[src/rtl/divider_w.sv]
// Iterative restoring divider for a CPU DIV instruction: unsigned or signed (floored) mode,
// BPC quotient bits per cycle, result held until the next completed operation.
module divider_w #(
  parameter int WIDTH = 32,
  parameter int BPC   = 1
) (
  input  logic             clk,
  input  logic             rst,
  input  logic             run,
  input  logic             u,
  input  logic [WIDTH-1:0] x,
  input  logic [WIDTH-1:0] y,
  output logic             stall,
  output logic [WIDTH-1:0] quot,
  output logic [WIDTH-1:0] rem,
  output logic             dz
);

  localparam int N  = WIDTH / BPC;
  localparam int CW = $clog2(N);
  localparam logic [CW-1:0]    LAST = CW'(N - 1);
  localparam logic [WIDTH-1:0] ONE  = {{(WIDTH-1){1'b0}}, 1'b1};

  typedef enum logic [1:0] {IDLE, BUSY, FIX, DONE} state_t;

  state_t           state_q;
  logic [CW-1:0]    cnt_q;
  logic [WIDTH-1:0] quot_q, rem_q;
  logic             dz_q;

  logic [WIDTH-1:0] r_q, qs_q, ym_q, yv_q;
  logic             sx_q, sy_q;

  logic [WIDTH-1:0]   xm_c, ym_c;
  logic [2*WIDTH-1:0] step_c, fix_c;

  // BPC restoring steps: shift the next dividend bit into the partial remainder,
  // subtract the divisor magnitude when it fits and record the quotient bit.
  function automatic logic [2*WIDTH-1:0] div_step(input logic [WIDTH-1:0] r,
                                                  input logic [WIDTH-1:0] q,
                                                  input logic [WIDTH-1:0] d);
    logic [WIDTH:0]   t;
    logic [WIDTH-1:0] rr, qq;
    rr = r;
    qq = q;
    for (int i = 0; i < BPC; i++) begin
      t  = {rr, qq[WIDTH-1]};
      qq = {qq[WIDTH-2:0], 1'b0};
      if (t >= {1'b0, d}) begin
        t     = t - {1'b0, d};
        qq[0] = 1'b1;
      end
      rr = t[WIDTH-1:0];
    end
    return {rr, qq};
  endfunction

  // Turn magnitude results into a floored signed result; identity when both signs are 0.
  function automatic logic [2*WIDTH-1:0] floor_fix(input logic [WIDTH-1:0] qm,
                                                   input logic [WIDTH-1:0] rm,
                                                   input logic [WIDTH-1:0] yv,
                                                   input logic sx,
                                                   input logic sy);
    logic signed [WIDTH-1:0] qt, rt;
    qt = (sx ^ sy) ? -qm : qm;
    rt = sx ? -rm : rm;
    if ((rt != '0) && (sx != sy)) begin
      qt = qt - ONE;
      rt = rt + yv;
    end
    return {qt, rt};
  endfunction

  assign xm_c   = (u && x[WIDTH-1]) ? -x : x;
  assign ym_c   = (u && y[WIDTH-1]) ? -y : y;
  assign step_c = div_step(r_q, qs_q, ym_q);
  assign fix_c  = floor_fix(qs_q, r_q, yv_q, sx_q, sy_q);

  assign stall = run && (state_q != DONE);
  assign quot  = quot_q;
  assign rem   = rem_q;
  assign dz    = dz_q;

  always_ff @(posedge clk or negedge rst) begin
    if (!rst) begin
      state_q <= IDLE;
      cnt_q   <= '0;
      quot_q  <= '0;
      rem_q   <= '0;
      dz_q    <= 1'b0;
    end else begin
      case (state_q)
        IDLE: begin
          if (run) begin
            if (y == '0) begin
              state_q <= DONE;
              quot_q  <= '1;
              rem_q   <= x;
              dz_q    <= 1'b1;
            end else begin
              state_q <= BUSY;
              cnt_q   <= '0;
            end
          end
        end
        BUSY: begin
          if (!run)               state_q <= IDLE;
          else if (cnt_q == LAST) state_q <= FIX;
          else                    cnt_q   <= cnt_q + 1'b1;
        end
        FIX: begin
          if (!run) begin
            state_q <= IDLE;
          end else begin
            state_q <= DONE;
            quot_q  <= fix_c[2*WIDTH-1:WIDTH];
            rem_q   <= fix_c[WIDTH-1:0];
            dz_q    <= 1'b0;
          end
        end
        default: state_q <= IDLE;
      endcase
    end
  end

  // Operand capture happens only on the IDLE->BUSY transition; BUSY just iterates.
  always_ff @(posedge clk) begin
    if (state_q == IDLE && run && y != '0) begin
      r_q  <= '0;
      qs_q <= xm_c;
      ym_q <= ym_c;
      yv_q <= y;
      sx_q <= u & x[WIDTH-1];
      sy_q <= u & y[WIDTH-1];
    end else if (state_q == BUSY) begin
      r_q  <= step_c[2*WIDTH-1:WIDTH];
      qs_q <= step_c[WIDTH-1:0];
    end
  end

endmodule

[config.mk]
export PLATFORM = ihp-sg13g2
export DESIGN_NAME = divider_w
export DESIGN_NICKNAME = d
export VERILOG_FILES = /design/src/rtl/divider_w.sv
export SDC_FILE = /design/constraint.sdc
export NUM_CORES = 1
export LEC_CHECK = 0
export ABC_AREA = 1
export BUFFER_PORTS_ARGS = -buffer_cell sg13g2_buf_2
export CAP_MARGIN = 0
export CORE_MARGIN = 20
export CORE_UTILIZATION = 48
export DETAILED_ROUTE_END_ITERATION = 10
export PLACE_DENSITY = 0.7
export SETUP_SLACK_MARGIN = 0.4
export SLEW_MARGIN = 25
export SYNTH_ARGS = -nofsm -noshare
export SYNTH_HDL_FRONTEND = slang
export SYNTH_SLANG_ARGS = --single-unit
export TNS_END_PERCENT = 5
[constraint.sdc]
create_clock -name clk -period 3.35 [get_ports clk]
set_input_delay 0.67 -clock clk [delete_from_list [all_inputs] [get_ports clk]]
set_output_delay 0.67 -clock clk [all_outputs]
set_load 0.02 [all_outputs]
==> impl_results.md <==
- I/O pin total: 134
- Share of cells above drive strength 1: 0.194
- R2R depth: 38
- CP required: 3.53 ns
- Critical path's top delay family: buffers and inverters
- Finished Layout Cells: 2737
- R2r setup slk: -0.64 ns
- Remaining antenna violation count: 0
- Post-DP HPWL: 48000 µm
- CP peak stage delay: 0.20 ns
- Warnings from Yosys: 1
- PortBufs: 133
- Critical Path End Type: flip-flop
- Post-synthesis sequential area ratio: 0.371
- Final number of setup-violating endpoints: 200
- Die ar.: 0.0758 mm²
- Die boundary width: 275 µm
- Final Max Slew Viols: 0
- Synth-to-Final Area Change: 27.9%
- DR iter-0 viols: 1435
- Clock sink count: 201
- RSZ-0062 raised after global routing: true
- Worst reg2reg startpoint: r_q[0]
- Crit-path max FO: 2
- Worst Hold Depth: 2
- Slew HR: 0.825
- H-tree lvl count: 2
- Netlist cell types: 41
- Tapcells: 0
- Maximum vdd ir drop: 16900 µV
- Aggregate global routing overflow: 0
- First drt pass iteration count: 6
- Initial antenna violation count: 0
- Final #Nets: 2803
- RePlAce Congestion: 0.514
- Starting Density: 0.491
- Final Instance Area: 0.0340 mm²
- Hold Path Origin: cnt_q[0]
- First-pass GRT wire length: 104000 µm
- Actual slew at the worst max-slew pin: 0.440 ns
- Placed Area: 0.0295 mm²
- Drc violations: 0
- Critical R2R Capture: r_q[14]
- WHS Endpoint: cnt_q[1]
- CP Data Arrival Time: 5.23 ns
- Number of global-route vias before repair: 15300
- Clock slew at reported path FFs: 0.03 ns
- Max-fanout violation count: 0
- Most frequent CP cell: buf_1
- Final Skew: 0.0167 ns
- Pin count of the biggest net entering global routing: 9
- F_max: 0.198 GHz
- Drt total wl: 74000 µm
- Max-cap viol count: 0
- Seq cells post-synth: 201
- Final Hold Fails: 0
- Antenna diodes: 0
- Tcrit/Tclk final: 1.51
- Inst Count DP: 2415
- WP buf/inv: 50
- Tot GR Track Use: 0.114
- Failing checks: setup timing
- Critical path class: primary input to flip-flop
- Startpoint types: primary input
- Minimum clock period: 5.05 ns
- Post-Synthesis Cells: 2009
- Vias post-DR: 16500
- Leakage power: 1500 nW
- Power Density: 312 mW/mm²
- Die H: 275 µm
- Worst hold path class: flip-flop to flip-flop
- Post-Syn Area: 0.0266 mm²
- CTS tree: built
- Slowest cell on crit path: or2_2
- CTS Root Buffer Type: buf_8
- Synth Flop Type: dfrbpq_1
- Status: finished, violations left
- Final Worst Setup Slack: -1.70 ns
- Syn Area/Cell: 13.2 µm²
- Row cnt: 61
- Clk buf depth: 3
- Worst-Skew Late Latency: 0.32 ns
- Wire per inst: 27.1 µm
- Via-per-instance ratio: 6.05
- Core ar.: 0.0541 mm²
- Num CTS Buffers: 31
## per-stage QoR
step | hold WS (ns) | worst slack [ns] | setup TNS, ns | power [mW] | utilization
floorplan | 0.274 | -0.0471 | -2.55 | 7.14 | -
global placement | 0.282 | -0.503 | -77.32 | 8.00 | 0.546
detailed placement | 0.280 | -0.592 | -93.54 | 8.11 | 0.546
CTS | 0.289 | -0.149 | -16.13 | 10.3 | 0.611
global route | 0.303 | -1.62 | -176.86 | 11.1 | 0.628
finish | 0.293 | -1.70 | -155.52 | 10.6 | 0.628
## Yosys cell counts, types with 21 or more instances
| library cell | n | area, µm² |
|---|---|---|
| nand2_1 | 326 | 2370 |
| inv_1 | 237 | 1290 |
| o21ai_1 | 212 | 1920 |
| dfrbpq_1 | 201 | 9850 |
| nor2_1 | 175 | 1270 |
| a21oi_1 | 168 | 1520 |
| xnor2_1 | 123 | 1790 |
| a22oi_1 | 88 | 955 |
| nand3_1 | 75 | 680 |
| nand2b_1 | 51 | 463 |
| nor2_2 | 50 | 544 |
| buf_1 | 37 | 269 |
| buf_8 | 34 | 802 |
| nand2_2 | 30 | 327 |
| nor2b_1 | 29 | 263 |
| buf_2 | 28 | 254 |
| xor2_1 | 27 | 392 |
| buf_4 | 24 | 348 |
| inv_2 | 21 | 152 |
## power breakdown
part | total [mW] | switching (mW) | internal [mW]
clock network | 2.13 | 0.765 | 1.36
registers | 4.33 | 0.356 | 3.97
logic | 4.14 | 2.53 | 1.61
total | 10.6 | 3.65 | 6.94
## cells in the final DEF, fill, tap and decap left out, drive strengths merged, types with 2 or more instances in the layout
cell type	n
buf	726
nand2	356
inv	266
nor2	225
o21ai	212
dfrbpq	201
a21oi	173
tiehi	129
xnor2	123
a22oi	88
nand3	75
nand2b	61
nor2b	31
xor2	27
nor3	14
a21o	11
nand3b	4
and2	4
or2	3
mux2	2
nor4	2
## repair_timing
item / CTS / global route
hold endpoints to repair: 0 / 0
hold buffers: 0 / 0
setup buffers: 228 / 59
pin swaps: 21 / 43
endpoints found under the setup margin: 200 / 200
resized for setup: 62 / 134
## sequential cells by signal, indices dropped and copies added, names as in the netlist
signal and cells:
qs_q 32, quot 32, cnt_q 5, r_q 32, dz 1, yv_q 31
state_q 2, sx_q 1, ym_q 32, sy_q 1, rem 32
## metal layers
metal	wire, µm	part of all wire	GRT usage
Metal5	637	0.0086	0
Metal4	9440	0.13	0.0220
Metal2	34700	0.47	0.279
Metal3	29300	0.40	0.169
## cell families (layout without fill, tap and decap cells)
kind of cell,Yosys count,in the layout,share of synthesized area
other,1,129,0.000273
XOR/XNOR,150,150,0.0820
multiplexers,2,2,0.00137
AO/OA/AOI/OAI,485,485,0.174
AND/OR/NAND/NOR,778,778,0.243
flip-flops,201,201,0.371
buffers and inverters,392,992,0.128
## how the worst max path moves through the flow
stage	startpoint	endpoint	slack, ns	cells past startpoint
2_1_floorplan	y[2]	r_q[19]	-0.05	37
3_3_place_gp	y[2]	rem[28]	-0.50	37
3_5_place_dp	y[2]	rem[31]	-0.59	36
4_1_cts	y[2]	r_q[20]	-0.15	38
5_1_grt	y[2]	ym_q[5]	-1.62	57
6_report	y[1]	ym_q[5]	-1.70	57
## worst register-to-register path: cells and delay by family, from the launching register on
family	cells	stage delay, ns
AND/OR/NAND/NOR	30	2.85
AO/OA/AOI/OAI	4	0.44
buffers and inverters	4	0.39
flip-flops	1	0.20
## cell type report
class	instances	area, µm²
Clock buffer	34	1430
Clock inverter	1	5.44
Fill cell	2791	20100
Inverter	265	1600
Multi-Input combinational cell	1415	13600
Sequential cell	201	9850
Tie cell	129	936
Timing Repair Buffer	692	6610
No activity file was read; power rests on OpenSTA's default activity.
